[src/rtl/hmmm_core_param_if.sv]
// Shared instruction/data memory port of the HMMM core: one req/ack transaction at a time.
// The core drives the request fields and holds them stable until the memory returns ack.
interface hmmm_core_param_if #(
  parameter int WIDTH = 8
);
  localparam int IW = WIDTH + 7;

  logic             mem_req;
  logic             mem_we;
  logic [WIDTH-1:0] mem_adr;
  logic [WIDTH-1:0] mem_wdata;
  logic [IW-1:0]    mem_rdata;
  logic             mem_ack;

  modport master (
    output mem_req, mem_we, mem_adr, mem_wdata,
    input  mem_rdata, mem_ack
  );

  modport slave (
    input  mem_req, mem_we, mem_adr, mem_wdata,
    output mem_rdata, mem_ack
  );
endinterface

[src/rtl/hmmm_core_param.sv]
// Multi-cycle HMMM core (FETCH/EXEC/MEM/MUL/HALT): ALU and branch 2 cycles, load/store 3, mul 2+WIDTH.
// Memory backpressure is absorbed by holding FETCH/MEM, with outputs frozen, until mem_ack.
module hmmm_core_param #(
  parameter int WIDTH  = 8,
  parameter bit MUL_EN = 1'b1
) (
  input  logic              ph1,
  input  logic              ph2,
  input  logic              reset,
  hmmm_core_param_if.master bus,
  output logic              halted
);
  localparam int IW = WIDTH + 7;
  localparam int CW = $clog2(WIDTH);

  typedef enum logic [2:0] {FETCH, EXEC, MEM, MUL, HALT} state_t;

  state_t           state, state_nxt;
  logic [WIDTH-1:0] pc, pc_nxt, pc_inc;
  logic [IW-1:0]    ir;
  logic [WIDTH-1:0] regs [8];
  logic [WIDTH-1:0] mcand, mplier, acc, acc_sum;
  logic [CW-1:0]    mul_cnt;
  logic             mul_op, mul_last;
  logic             rf_we;
  logic [WIDTH-1:0] rf_wdata;
  logic [3:0]       funct;
  logic [2:0]       rd, rs1, rs2;
  logic [WIDTH-1:0] imm, rd_val, rs1_val, rs2_val;

  // All state is clocked on ph2; ph1 carries no logic in this implementation.
  logic unused_ph1;
  assign unused_ph1 = ph1;

  assign funct   = ir[IW-1 -: 4];
  assign rd      = ir[IW-5 -: 3];
  assign imm     = ir[WIDTH-1:0];
  assign rs1     = imm[WIDTH-1 -: 3];
  assign rs2     = imm[WIDTH-4 -: 3];
  assign rd_val  = regs[rd];
  assign rs1_val = regs[rs1];
  assign rs2_val = regs[rs2];
  assign pc_inc  = pc + WIDTH'(1);

  assign mul_op   = MUL_EN && (funct == 4'b0011);
  assign mul_last = (mul_cnt == CW'(WIDTH - 1));
  assign acc_sum  = acc + (mplier[0] ? mcand : '0);

  always_ff @(posedge ph2) begin
    if (reset) state <= FETCH;
    else       state <= state_nxt;
  end

  always_comb begin
    state_nxt = state;
    case (state)
      FETCH: if (bus.mem_ack) state_nxt = EXEC;
      EXEC: begin
        if (funct == 4'b0001 || funct == 4'b0010) state_nxt = MEM;
        else if (mul_op)                          state_nxt = MUL;
        else if (funct == 4'b1111)                state_nxt = HALT;
        else                                      state_nxt = FETCH;
      end
      MEM:     if (bus.mem_ack) state_nxt = FETCH;
      MUL:     if (mul_last) state_nxt = FETCH;
      HALT:    state_nxt = HALT;
      default: state_nxt = FETCH;
    endcase
  end

  // Reset gates the bus so an abandoned transaction disappears in the reset cycle itself.
  always_comb begin
    bus.mem_req   = 1'b0;
    bus.mem_we    = 1'b0;
    bus.mem_adr   = '0;
    bus.mem_wdata = '0;
    halted        = 1'b0;
    if (!reset) begin
      case (state)
        FETCH: begin
          bus.mem_req = 1'b1;
          bus.mem_adr = pc;
        end
        MEM: begin
          bus.mem_req   = 1'b1;
          bus.mem_we    = (funct == 4'b0010);
          bus.mem_adr   = rs2_val;
          bus.mem_wdata = rd_val;
        end
        HALT:    halted = 1'b1;
        default: ;
      endcase
    end
  end

  always_comb begin
    rf_we    = 1'b0;
    rf_wdata = '0;
    pc_nxt   = pc;
    case (state)
      EXEC: begin
        pc_nxt = pc_inc;
        case (funct)
          4'b0000: begin rf_we = 1'b1; rf_wdata = imm;               end
          4'b0100: begin rf_we = 1'b1; rf_wdata = rs2_val;           end
          4'b0101: begin rf_we = 1'b1; rf_wdata = '0 - rs2_val;      end
          4'b0110: begin rf_we = 1'b1; rf_wdata = rs1_val + rs2_val; end
          4'b0111: begin rf_we = 1'b1; rf_wdata = rs1_val - rs2_val; end
          4'b1000: if (rd_val == '0) pc_nxt = imm;
          4'b1001: if (rd_val != '0) pc_nxt = imm;
          4'b1010: if (!rd_val[WIDTH-1] && rd_val != '0) pc_nxt = imm;
          4'b1011: if (rd_val[WIDTH-1]) pc_nxt = imm;
          4'b1100: pc_nxt = imm;
          4'b1110: pc_nxt = rd_val;
          4'b0001, 4'b0010, 4'b1111: pc_nxt = pc;
          4'b0011: if (MUL_EN) pc_nxt = pc;
          default: ;
        endcase
      end
      MEM: begin
        if (bus.mem_ack) begin
          pc_nxt = pc_inc;
          if (funct == 4'b0001) begin
            rf_we    = 1'b1;
            rf_wdata = bus.mem_rdata[WIDTH-1:0];
          end
        end
      end
      MUL: begin
        if (mul_last) begin
          rf_we    = 1'b1;
          rf_wdata = acc_sum;
          pc_nxt   = pc_inc;
        end
      end
      default: ;
    endcase
  end

  // Operands are captured at EXEC, so rd may alias rs1/rs2 for mul.
  always_ff @(posedge ph2) begin
    if (reset) begin
      pc      <= '0;
      ir      <= '0;
      mcand   <= '0;
      mplier  <= '0;
      acc     <= '0;
      mul_cnt <= '0;
      for (int i = 0; i < 8; i++) regs[i] <= '0;
    end else begin
      pc <= pc_nxt;
      if (state == FETCH && bus.mem_ack) ir <= bus.mem_rdata;
      if (rf_we) regs[rd] <= rf_wdata;
      if (state == EXEC && mul_op) begin
        mcand   <= rs1_val;
        mplier  <= rs2_val;
        acc     <= '0;
        mul_cnt <= '0;
      end else if (state == MUL) begin
        acc     <= acc_sum;
        mcand   <= mcand << 1;
        mplier  <= mplier >> 1;
        mul_cnt <= mul_cnt + CW'(1);
      end
    end
  end
endmodule

[src/flat_wrapper.sv]
// flat-port wrapper written by rule: the top's interface ports become plain ports
module hmmm_core_param_flat 
#(
  parameter int WIDTH  = 8,
  parameter bit MUL_EN = 1'b1
)
  (ph1, ph2, reset, halted, bus_mem_req, bus_mem_we, bus_mem_adr, bus_mem_wdata, bus_mem_rdata, bus_mem_ack);
  hmmm_core_param_if #(.WIDTH(WIDTH)) bus_i ();
  input  logic ph1;
  input  logic ph2;
  input  logic reset;
  output logic halted;
  output wire logic [$bits(bus_i.mem_req)-1:0] bus_mem_req;
  output wire logic [$bits(bus_i.mem_we)-1:0] bus_mem_we;
  output wire logic [$bits(bus_i.mem_adr)-1:0] bus_mem_adr;
  output wire logic [$bits(bus_i.mem_wdata)-1:0] bus_mem_wdata;
  input wire logic [$bits(bus_i.mem_rdata)-1:0] bus_mem_rdata;
  input wire logic [$bits(bus_i.mem_ack)-1:0] bus_mem_ack;
  assign bus_mem_req = bus_i.mem_req;
  assign bus_mem_we = bus_i.mem_we;
  assign bus_mem_adr = bus_i.mem_adr;
  assign bus_mem_wdata = bus_i.mem_wdata;
  assign bus_i.mem_rdata = bus_mem_rdata;
  assign bus_i.mem_ack = bus_mem_ack;
  hmmm_core_param #(.WIDTH(WIDTH), .MUL_EN(MUL_EN)) u_core (.ph1(ph1), .ph2(ph2), .reset(reset), .bus(bus_i), .halted(halted));
endmodule
[config.mk]
export PLATFORM = ihp-sg13g2
export DESIGN_NAME = hmmm_core_param_flat
export DESIGN_NICKNAME = d
export VERILOG_FILES = /design/src/rtl/hmmm_core_param_if.sv /design/src/rtl/hmmm_core_param.sv /design/src/flat_wrapper.sv
export SDC_FILE = /design/constraint.sdc
export NUM_CORES = 1
export LEC_CHECK = 0
export ABC_AREA = 1
export CORE_MARGIN = 20
export CORE_UTILIZATION = 31
export CTS_CLUSTER_DIAMETER = 150
export DETAILED_ROUTE_END_ITERATION = 10
export DONT_BUFFER_PORTS = 1
export PLACE_DENSITY = 0.56
export SETUP_SLACK_MARGIN = 0.4
export SYNTH_ARGS = -nofsm -noshare
export SYNTH_HDL_FRONTEND = slang
export SYNTH_SLANG_ARGS = --single-unit
[constraint.sdc]
create_clock -name ph2 -period 2.31 [get_ports ph2]
set_input_delay 0.231 -clock ph2 [delete_from_list [all_inputs] [get_ports ph2]]
set_output_delay 0.231 -clock ph2 [all_outputs]
set_load 0.02 [all_outputs]
==> results of run 1 <==
timing repair:
action	4_1_cts	5_1_grt
pin swaps	36	49
hold buffers	8	2
setup buffers	54	27
endpoints found under the hold margin	22	3
gates resized for setup	96	115
endpoints found under the setup margin	68	81
critical path: cells and delay by family (launching register included):
kind	cells	cell delay, ns
simple gates	20	1.21
buf+inv	4	0.36
flops	1	0.27
compound gates	3	0.31
per-stage QoR:
step | hold WS [ns] | utilization [%]
2_1_floorplan | 0.2714 | -
3_3_place_gp | 0.2829 | 34.36
3_5_place_dp | 0.2879 | 34.37
4_1_cts | 0.004139 | 39.50
5_1_grt | 0.01610 | 41.21
6_report | 0.03266 | 41.21
kinds of logic after synthesis:
logic type	share of synthesized area, %
other	0.04659
and+or+nand+nor	24.58
buffers and inverters	9.853
DFF	39.62
AOI/OAI and AO/OA	23.11
xor gates and xnor gates	2.795
power by group through the flow:
stage / registers (W) / clock network (W) / logic (W)
after global placement: 0.00312 / 0 / 0.000977
final: 0.00310 / 0.00292 / 0.00138
after CTS: 0.00310 / 0.00296 / 0.00120
after detailed placement: 0.00312 / 0 / 0.000988
after global routing: 0.00310 / 0.00307 / 0.00149
after floorplan: 0.00309 / 0 / 0.000726
layout by cell type (no fill, tap or decap), drive strengths merged:
cell | synthesis | layout
nor2b | 14 | 14
dfrbpq | 126 | 126
nand3b | 2 | 2
nand2 | 257 | 257
nand3 | 87 | 87
or3 | 1 | 1
a21o | 5 | 5
o21ai | 196 | 196
dlygate4sd3 | 0 | 10
xor2 | 2 | 2
nor2 | 71 | 71
a21oi | 156 | 156
or2 | 2 | 2
a221oi | 18 | 18
xnor2 | 28 | 28
nand4 | 6 | 6
a22oi | 6 | 6
nor4 | 1 | 1
tiehi | 1 | 126
nand2b | 10 | 10
and2 | 2 | 2
inv | 142 | 144
buf | 70 | 275
nor3 | 16 | 16
layer usage:
metal	global-route usage (%)	routed length, um	part of all wire, %
Metal5	0	142	0.34
Metal4	0.3486	2614	6.2
Metal2	18.47	20520	49
Metal3	12.93	19010	45
layout make-up:
type	count	area, um2
Inverter	142	823.7
Fill cell	3160	28830
Sequential cell	126	6180
Clock buffer	50	1511
Clock inverter	2	10.89
Tie cell	126	914.5
Multi-Input combinational cell	880	8243
Timing Repair Buffer	235	2526
state kept, by name (all words and copies together) (netlist names), named ones only:
| name | flops |
|---|---|
| u_core.regs | 64 |
| u_core.ir | 15 |
| u_core.acc | 8 |
| u_core.mcand | 8 |
| u_core.mplier | 8 |
| u_core.pc | 8 |
| u_core.mul_cnt | 3 |
| u_core.state | 3 |
cell usage after synthesis:
| cell | number | area share (%) |
|---|---|---|
| nand3_1 | 87 | 5.1 |
| nand2b_1 | 10 | 0.58 |
| nor3_2 | 9 | 0.94 |
| or2_1 | 2 | 0.12 |
| buf_16 | 4 | 1.2 |
| xor2_1 | 2 | 0.19 |
| nand3b_1 | 2 | 0.16 |
| o21ai_1 | 196 | 11 |
| buf_4 | 3 | 0.28 |
| inv_1 | 138 | 4.8 |
| a21o_1 | 5 | 0.41 |
| inv_8 | 2 | 0.23 |
| tiehi | 1 | 0.047 |
| or3_1 | 1 | 0.082 |
| nor3_1 | 7 | 0.41 |
| inv_2 | 2 | 0.093 |
| buf_2 | 10 | 0.58 |
| nor2b_1 | 14 | 0.82 |
| nor2_2 | 2 | 0.14 |
| nand2_2 | 20 | 1.4 |
| buf_8 | 2 | 0.30 |
| buf_1 | 51 | 2.4 |
| dfrbpq_1 | 126 | 40 |
| a221oi_1 | 18 | 1.7 |
| nor2_1 | 69 | 3.2 |
| nor4_1 | 1 | 0.070 |
| a22oi_1 | 6 | 0.42 |
| xnor2_1 | 28 | 2.6 |
| a21oi_1 | 153 | 8.9 |
| nand2_1 | 237 | 11 |
| nand4_1 | 6 | 0.42 |
| a21oi_2 | 3 | 0.28 |
| and2_1 | 2 | 0.12 |
worst paths after layout:
| path | from | endpoint | slack [ns] | cells after the start |
|---|---|---|---|---|
| worst min register to register | u_core.regs[6][6] | u_core.regs[6][6] | 0.30 | 2 |
| worst max register to register | flip-flop | u_core.regs[2][6] | 0.02 | 27 |
| worst max-delay path | flip-flop | u_core.regs[2][6] | 0.02 | 27 |
| worst min-delay path | reset | u_core.regs[6][6] | 0.03 | 3 |
==> impl_metrics.yaml, run 1 <==
run_status:
  outcome: "finished, violations left"
  violations: "fanout limit"
clock_tree:
  clock_latency_ns: 0.37
  cts.sinks: 126
  clockBufferDepth: 3
  cts_tree: "built"
  clkTransAtPathRegs_ns: 0.03
  cts_max_level: 5
  cts_root_buffer: "buf_8"
  numCtsBuffers: 49
global_route:
  overflow: 0
  grt_pass1_wl_mm: 61.26
  antenna_found_initial: 0
  grt_max_degree: 17
  track_usage_pct: 7.792
  grt_pass1_vias: 8849
sta:
  max-slew-margin-rel_pct: 83.47
  drv_fanout: 1
  fin_ws_ns: 0.01762
  min_period_over_period_pct: 99.24
  final_max_slew_viol_count: 0
  fin_setup_tns_ns: 0
  worst_slew_pin_slew_ns: 0.4146
  fin_crit_ns: 2.292
  finalHoldViolations: 0
  fin_skew_ns: 0.007923
  setup_violations: 0
  max_freq_mhz: 436.2
  rsz0062_at_grt: "true"
routing:
  route.final.wire_length_mm: 42.28
  postRouteAntennaNets: 0
  viasPerCell: 6.012
  drtPass1Iterations: 4
  first_iter_violations: 591
  wire_per_inst_um: 27.08
  post-route-drc-count: 0
  dr_total_vias: 9384
synth:
  synth.avg_cell_area_um2: 12.78
  synth_seq_cells: 126
  ys_seq_area_share_pct: 39.62
  netlist_area_um2: 15580
  netlist-cell-type-count: 33
  synthCells: 1219
  yosysWarnings: 1
floorplan:
  nWellTaps: 0
  core-area_um2: 49040
  die_y_um: 264.2
  rows: 58
  die_area_um2: 69790
  die_w_um: 264.2
  num_io_pins: 38
  initial_core_util_pct: 31.77
job:
  maxCapViolations: 0
setup_path:
  crit_top_cell: "nand2_2"
  cpMaxStageDelayCell: "dfrbpq_2"
  crit_path_max_incr_delay_ns: 0.27
  path_class: "reg2reg"
  crit_required_ns: 2.56
  start_kind: "flip-flop"
  cp.arrival_ns: 2.54
  worst_setup_path_end_kind: "flip-flop"
  path_max_fanout: 8
cells_and_area:
  nNetsFinal: 1579
  fin_area_um2: 20210
  area_growth_syn_to_layout_pct: 29.72
  drive_gt1_share_pct: 17.49
  antenna_cells: 0
  final_cell_count_no_fill: 1561
power_and_ir_drop:
  netSwitchingPower_w: 0.001708
  clockPowerShare_pct: 39.5
  sequentialPowerShare_pct: 41.9
  power.total_w: 0.007403
  internal_power_w: 0.005693
  combPwrFrac_pct: 18.7
  vdd_drop_max_v: 0.007035
  powerDensity_nw_per_um2: 366.3
  swShare_pct: 23.08
  p_leak_nw: 1903
place:
  place_hpwl_mm: 31.50
  place_area_um2: 16860
  placedCellCount: 1414
  io_buffers: 0
  post-place-ws_ns: -0.02714
  place_congestion: 0.5164
worst_hold_path:
  hp-class: "in2reg"
Power figures use the tool's default switching activity.
==> inputs of run 2 (changes only) <==
Settings changed: CORE_ASPECT_RATIO from default to 1.25.
Clock period 2.31 ns to 3 ns, I/O delays scaled along.
==> run 2 against run 1 <==
  * The run still ends with fanout limit unresolved
  * Global-route usage down 0.32 points
  * Worst setup slack better by 0.53 ns
  * First-iteration DRC count is 3.2% lower
  * Clock power shrank 23%
  * Clock skew up 0.0097 ns
  * Sequential share of layout area is 3.5 points higher
  * Wire length decreased by 7.0%
  * Clock-buffer cell count shrank 1
  * Critical path type unchanged
  * Final cell count down 8.7%
  * Combinational power decreased by 46%
  * Non-clock buffer count is 135 lower
  * Largest power group unchanged
  * Sequential power is 23% lower
==> impl_metrics.yaml, run 2 (same netlist as run 1, synthesis figures left out) <==
power_and_ir_drop:
  sequentialPowerShare_pct: 44.3
  clockPowerShare_pct: 41.7
  p_leak_nw: 1998
  internal_power_w: 0.004175
  vdd_drop_max_v: 0.007555
  swShare_pct: 22.36
  netSwitchingPower_w: 0.001203
  combPwrFrac_pct: 14.0
  powerDensity_nw_per_um2: 296.4
setup_path:
  cpMaxStageDelayCell: "dfrbpq_2"
  start_kind: "flip-flop"
  crit_path_max_incr_delay_ns: 0.25
  cp.arrival_ns: 2.71
  r2r-end: "u_core.regs[5][7]"
  reg2reg_depth: 27
  path_class: "reg2reg"
  critPathCapture: "u_core.regs[5][7]"
  reg2reg_slack_ns: 0.54
  crit_required_ns: 3.25
  crit_top_cell: "nand2_2"
  path_max_fanout: 8
  worst_setup_path_end_kind: "flip-flop"
sta:
  drv_fanout: 1
  min_period_over_period_pct: 81.85
  fin_crit_ns: 2.456
  rsz0062_at_grt: "false"
  setup_violations: 0
  final_max_slew_viol_count: 0
  finalHoldViolations: 0
  worst_slew_pin_slew_ns: 0.5337
  fin_setup_tns_ns: 0
  max_freq_mhz: 407.2
  fin_ws_ns: 0.5444
  fin_skew_ns: 0.01761
  max-slew-margin-rel_pct: 78.71
clock_tree:
  cts_max_level: 5
  numCtsBuffers: 49
  clock_latency_ns: 0.38
  clockBufferDepth: 3
  cts_tree: "built"
  clkTransAtPathRegs_ns: 0.02
  hold_buffers: 0
  cts.sinks: 126
  cts_root_buffer: "buf_8"
routing:
  viasPerCell: 6.149
  first_iter_violations: 572
  wire_per_inst_um: 27.59
  postRouteAntennaNets: 0
  post-route-drc-count: 0
  route.final.wire_length_mm: 39.32
  drtPass1Iterations: 5
  dr_total_vias: 8762
cells_and_area:
  final_cell_mix: "234 x nand2_1, 196 x o21ai_1, 151 x a21oi_1"
  area_growth_syn_to_layout_pct: 16.50
  largest_reg_flops: 64
  final_cell_count_no_fill: 1425
  fin_area_um2: 18150
  drive_gt1_share_pct: 8.351
  nNetsFinal: 1444
  antenna_cells: 0
  final_common_cell: "nand2_1"
  largestRegisters: "u_core.regs: 64 flops, u_core.ir: 15 flops"
  top_register: "u_core.regs"
global_route:
  track_usage_pct: 7.473
  grt_pass1_vias: 8503
  antenna_found_initial: 0
  grt_pass1_wl_mm: 59.37
  overflow: 0
  grt_max_degree: 41
place:
  post-place-ws_ns: 0.2511
  place_area_um2: 16330
  placedCellCount: 1353
  place_hpwl_mm: 31.12
  place_congestion: 0.5040
  io_buffers: 0
job:
  maxCapViolations: 0
floorplan:
  die_w_um: 240.5
  core-area_um2: 49180
  die_area_um2: 69900
  nWellTaps: 0
  initial_core_util_pct: 31.68
  rows: 65
  num_io_pins: 38
  die_y_um: 290.6
worst_hold_path:
  hp-class: "in2reg"
run_status:
  violations: "fanout limit"
  outcome: "finished, violations left"
run 2: power groups by stage:
stage	clock network (W)	logic [W]	registers, W
detailed placement	0	0.000689	0.00240
floorplan	0	0.000556	0.00238
finish	0.00224	0.000751	0.00239
CTS	0.00227	0.000699	0.00238
global route	0.00235	0.000827	0.00239
global placement	0	0.000680	0.00240
run 2: layout make-up:
type | count | area (um2)
timing repair buffer | 100 | 847.3
inverter | 142 | 809.2
clock inverter | 2 | 10.89
tie | 126 | 914.5
fill | 3280 | 31030
clock buffer | 49 | 1504
multi-input combinational | 880 | 7885
sequential | 126 | 6178
run 2: stage by stage:
stage               hold WS, ns  utilization, %  power, W
global placement         0.2841           33.21  0.003082
global route            0.03332           36.90  0.005565
detailed placement       0.2844           33.21  0.003091
floorplan                0.2714               -  0.002934
finish                 0.004415           36.90  0.005379
CTS                     0.03390           36.42  0.005353
run 2: how the worst min path moves through the flow:
stage	slack (ns)	end	cells after the start	start
6_report	0.004	u_core.mcand[7]	1	reset
5_1_grt	0.03	u_core.ir[14]	2	bus_mem_rdata[14]
4_1_cts	0.03	u_core.ir[14]	2	bus_mem_rdata[14]
3_5_place_dp	0.28	u_core.regs[1][7]	2	u_core.regs[1][7]
3_3_place_gp	0.28	u_core.regs[6][6]	2	u_core.regs[6][6]
2_1_floorplan	0.27	u_core.regs[1][6]	2	u_core.regs[1][6]
run 2: timing repair:
action	CTS	global route
setup endpoints to repair	41	48
setup buffers	5	16
gates resized for setup	4	20
gates cloned	0	0
pin swaps	3	8
run 2: critical path, delay by kind of cell (launching register included):
kind,cells,cell delay (ns)
compound gates,2,0.15
xor+xnor,2,0.25
buf+inv,4,0.38
flops,1,0.25
simple gates,19,1.32
run 2: per-layer routing:
layer / global-route usage, % / share of wire [%] / vias up / wire (um)
Metal5: 0 / 0.015 / - / 6
Metal4: 0.3341 / 5.4 / 4 / 2142
Metal3: 11.51 / 42 / 302 / 16700
Metal2: 18.85 / 52 / 4025 / 20470
Metal1: - / - / 4431 / -
==> inputs of run 3 (changes only) <==
Settings changed: ABC_AREA 1 to 0, PLACE_DENSITY 0.56 to 0.58.
Clock period 3 ns to 2 ns, I/O delays scaled along.
==> run 3 against run 2 <==
  * The flow finishes with violations (fanout limit, setup timing)
  * Maximum frequency rose by 16%
  * Sequential cell count did not move
  * Critical path type unchanged
  * First-iteration DRC count decreased by 11%
  * Global-route usage is 0.18 points lower
  * Via count rose by 0.59%
  * Clock skew shrank 0.0095 ns
  * Synthesized cell count fell by 11%
  * Register-to-register slack worse by 0.66 ns
  * Worst hold slack barely moved
  * Clock power grew 50%
  * Non-clock buffer count grew 171
  * Combinational power increased by 3.1%
==> impl_metrics.yaml, run 3 <==
run_status:
  outcome: "finished, violations left"
  violations: "fanout limit, setup timing"
routing:
  drt-metal2-wl_mm: 23.34
  wl_metal3_mm: 15.76
  drtPass1Iterations: 5
  viasPerCell: 6.159
  post-route-drc-count: 0
  route.final.wire_length_mm: 41.53
  postRouteAntennaNets: 0
  first_iter_violations: 511
  wire_per_inst_um: 29.02
  wl_metal4_mm: 2.430
  dr_total_vias: 8814
global_route:
  track_usage_pct: 7.294
  overflow: 0
  grt_max_degree: 73
  antenna_found_initial: 0
  grt_pass1_wl_mm: 61.62
  grt_pass1_vias: 8685
setup_path:
  cp.arrival_ns: 2.35
  crit_required_ns: 2.23
  path_max_fanout: 8
  path_class: "reg2reg"
  start_kind: "flip-flop"
  worst_setup_path_end_kind: "flip-flop"
job:
  maxCapViolations: 0
synth:
  yosys_most_used_dff: "dfrbpq_1"
  synthMostInstantiatedCell: "nand2_1"
  synthCells: 1081
  yosysWarnings: 1
  synth_top_area_share_pct: 37.08
  synth.avg_cell_area_um2: 15.40
  netlist_top_cells_area: "dfrbpq_1 37%, mux4_1 11%, nand2_1 6.8%"
  synth_seq_cells: 126
  synth_largest_area_cell: "dfrbpq_1"
  netlist_area_um2: 16650
  ys_seq_area_share_pct: 37.08
  netlist-cell-type-count: 36
  synthTopCellsByCount: "157 x nand2_1, 126 x dfrbpq_1, 111 x nor2_1"
floorplan:
  rows: 67
  core-area_um2: 52390
  die_area_um2: 73960
  initial_core_util_pct: 31.78
  die_w_um: 247.3
  die_y_um: 299.1
  num_io_pins: 38
  nWellTaps: 0
sta:
  max_freq_mhz: 472.3
  final_max_slew_viol_count: 0
  min_period_over_period_pct: 105.9
  fin_crit_ns: 2.117
  fin_setup_tns_ns: -2.779
  max-slew-margin-rel_pct: 82.15
  setup_violations: 48
  finalHoldViolations: 0
  worst_slew_pin_slew_ns: 0.4476
  rsz0062_at_grt: "true"
  fin_skew_ns: 0.008151
  drv_fanout: 1
  fin_ws_ns: -0.1174
worst_hold_path:
  hp-class: "in2reg"
clock_tree:
  cts_max_level: 5
  clkTransAtPathRegs_ns: 0.02
  numCtsBuffers: 49
  cts_tree: "built"
  clockBufferDepth: 3
  cts_root_buffer: "buf_8"
  clock_latency_ns: 0.38
  cts.sinks: 126
place:
  io_buffers: 0
  place_hpwl_mm: 31.39
  place_congestion: 0.4690
  place_area_um2: 18510
power_and_ir_drop:
  powerDensity_nw_per_um2: 353.4
  vdd_drop_max_v: 0.008974
  p_leak_nw: 2056
cells_and_area:
  top_register: "u_core.regs"
  final_common_cell: "buf_1"
  multiInputGateArea_um2: 9814
  largest_reg_flops: 64
  utilization_pct: 41.41
  fin_area_um2: 21690
  final_cell_mix: "165 x buf_1, 135 x nand2_1, 126 x tiehi"
  register_area_um2: 6193
  nFillCells: 3220
  antenna_cells: 0
  area_growth_syn_to_layout_pct: 30.31
  nNetsFinal: 1450
  largestRegisters: "u_core.regs: 64 flops, u_core.ir: 15 flops"
  drive_gt1_share_pct: 18.38
-- run 3: final cells by class --
cell class,count,area share [%]
Multi-Input combinational cell,828,45.24
Sequential cell,126,28.54
Timing Repair Buffer,271,14.21
Clock buffer,49,6.933
Tie cell,126,4.215
Inverter,29,0.8112
Clock inverter,2,0.05018
-- run 3: repair_timing --
| action | in CTS | in global routing |
|---|---|---|
| setup endpoints to repair | 107 | 112 |
| hold buffers | 16 | 0 |
| endpoints found under the hold margin | 43 | 0 |
| resized for setup | 119 | 60 |
| setup buffers | 29 | 25 |
| pin swaps | 33 | 48 |
-- run 3: critical path, cell delays in order, from the launching register on --
cell	delay, ns
dfrbpq_2	0.18
buf_8	0.08
mux4_1	0.22
mux2_2	0.19
buf_8	0.10
nor4_2	0.08
buf_2	0.14
a21oi_2	0.07
xor2_1	0.15
buf_2	0.12
nand2_2	0.04
nand3_1	0.09
nor3_2	0.12
mux2_2	0.26
a221oi_1	0.14
-- run 3: worst paths after layout --
kind	to	startpoint	depth (start not counted)	slack [ns]
worst max-delay path	u_core.regs[2][6]	flip-flop	14	-0.12
worst min-delay path	u_core.regs[7][7]	reset	2	0.005
worst max register to register	u_core.regs[2][6]	flip-flop	14	-0.12
worst min register to register	u_core.acc[7]	u_core.acc[7]	2	0.30
-- run 3: layer usage --
layer / global-route usage (%) / share of wire [%] / vias up
Metal1: - / - / 4474
Metal2: 19.54 / 56 / 4070
Metal3: 10.08 / 38 / 270
Metal4: 0.6959 / 5.9 / 0
Metal5: 0 / 0 / -
-- run 3: logic make-up after synthesis --
group,synth area share [%]
simple gates,23.80
compound gates,12.59
flops,37.08
buf+inv,6.354
mux,15.60
xor+xnor,4.534
other cells,0.04360
-- run 3: metrics by stage --
step	std cells	hold slack (ns)	worst slack, ns	power [W]
2_1_floorplan	1206	0.2823	-0.07883	0.004050
3_3_place_gp	1304	0.2932	-0.1245	0.004188
3_5_place_dp	1304	0.3002	-0.1160	0.004191
4_1_cts	1400	0.01447	-0.07042	0.007655
5_1_grt	1431	0.02499	-0.2406	0.007882
6_report	1431	0.004835	-0.1174	0.007666
-- run 3: where the power goes --
part           switching (W)  internal, W
registers          0.0000417      0.00348
clock network       0.000993      0.00237
logic               0.000357     0.000417
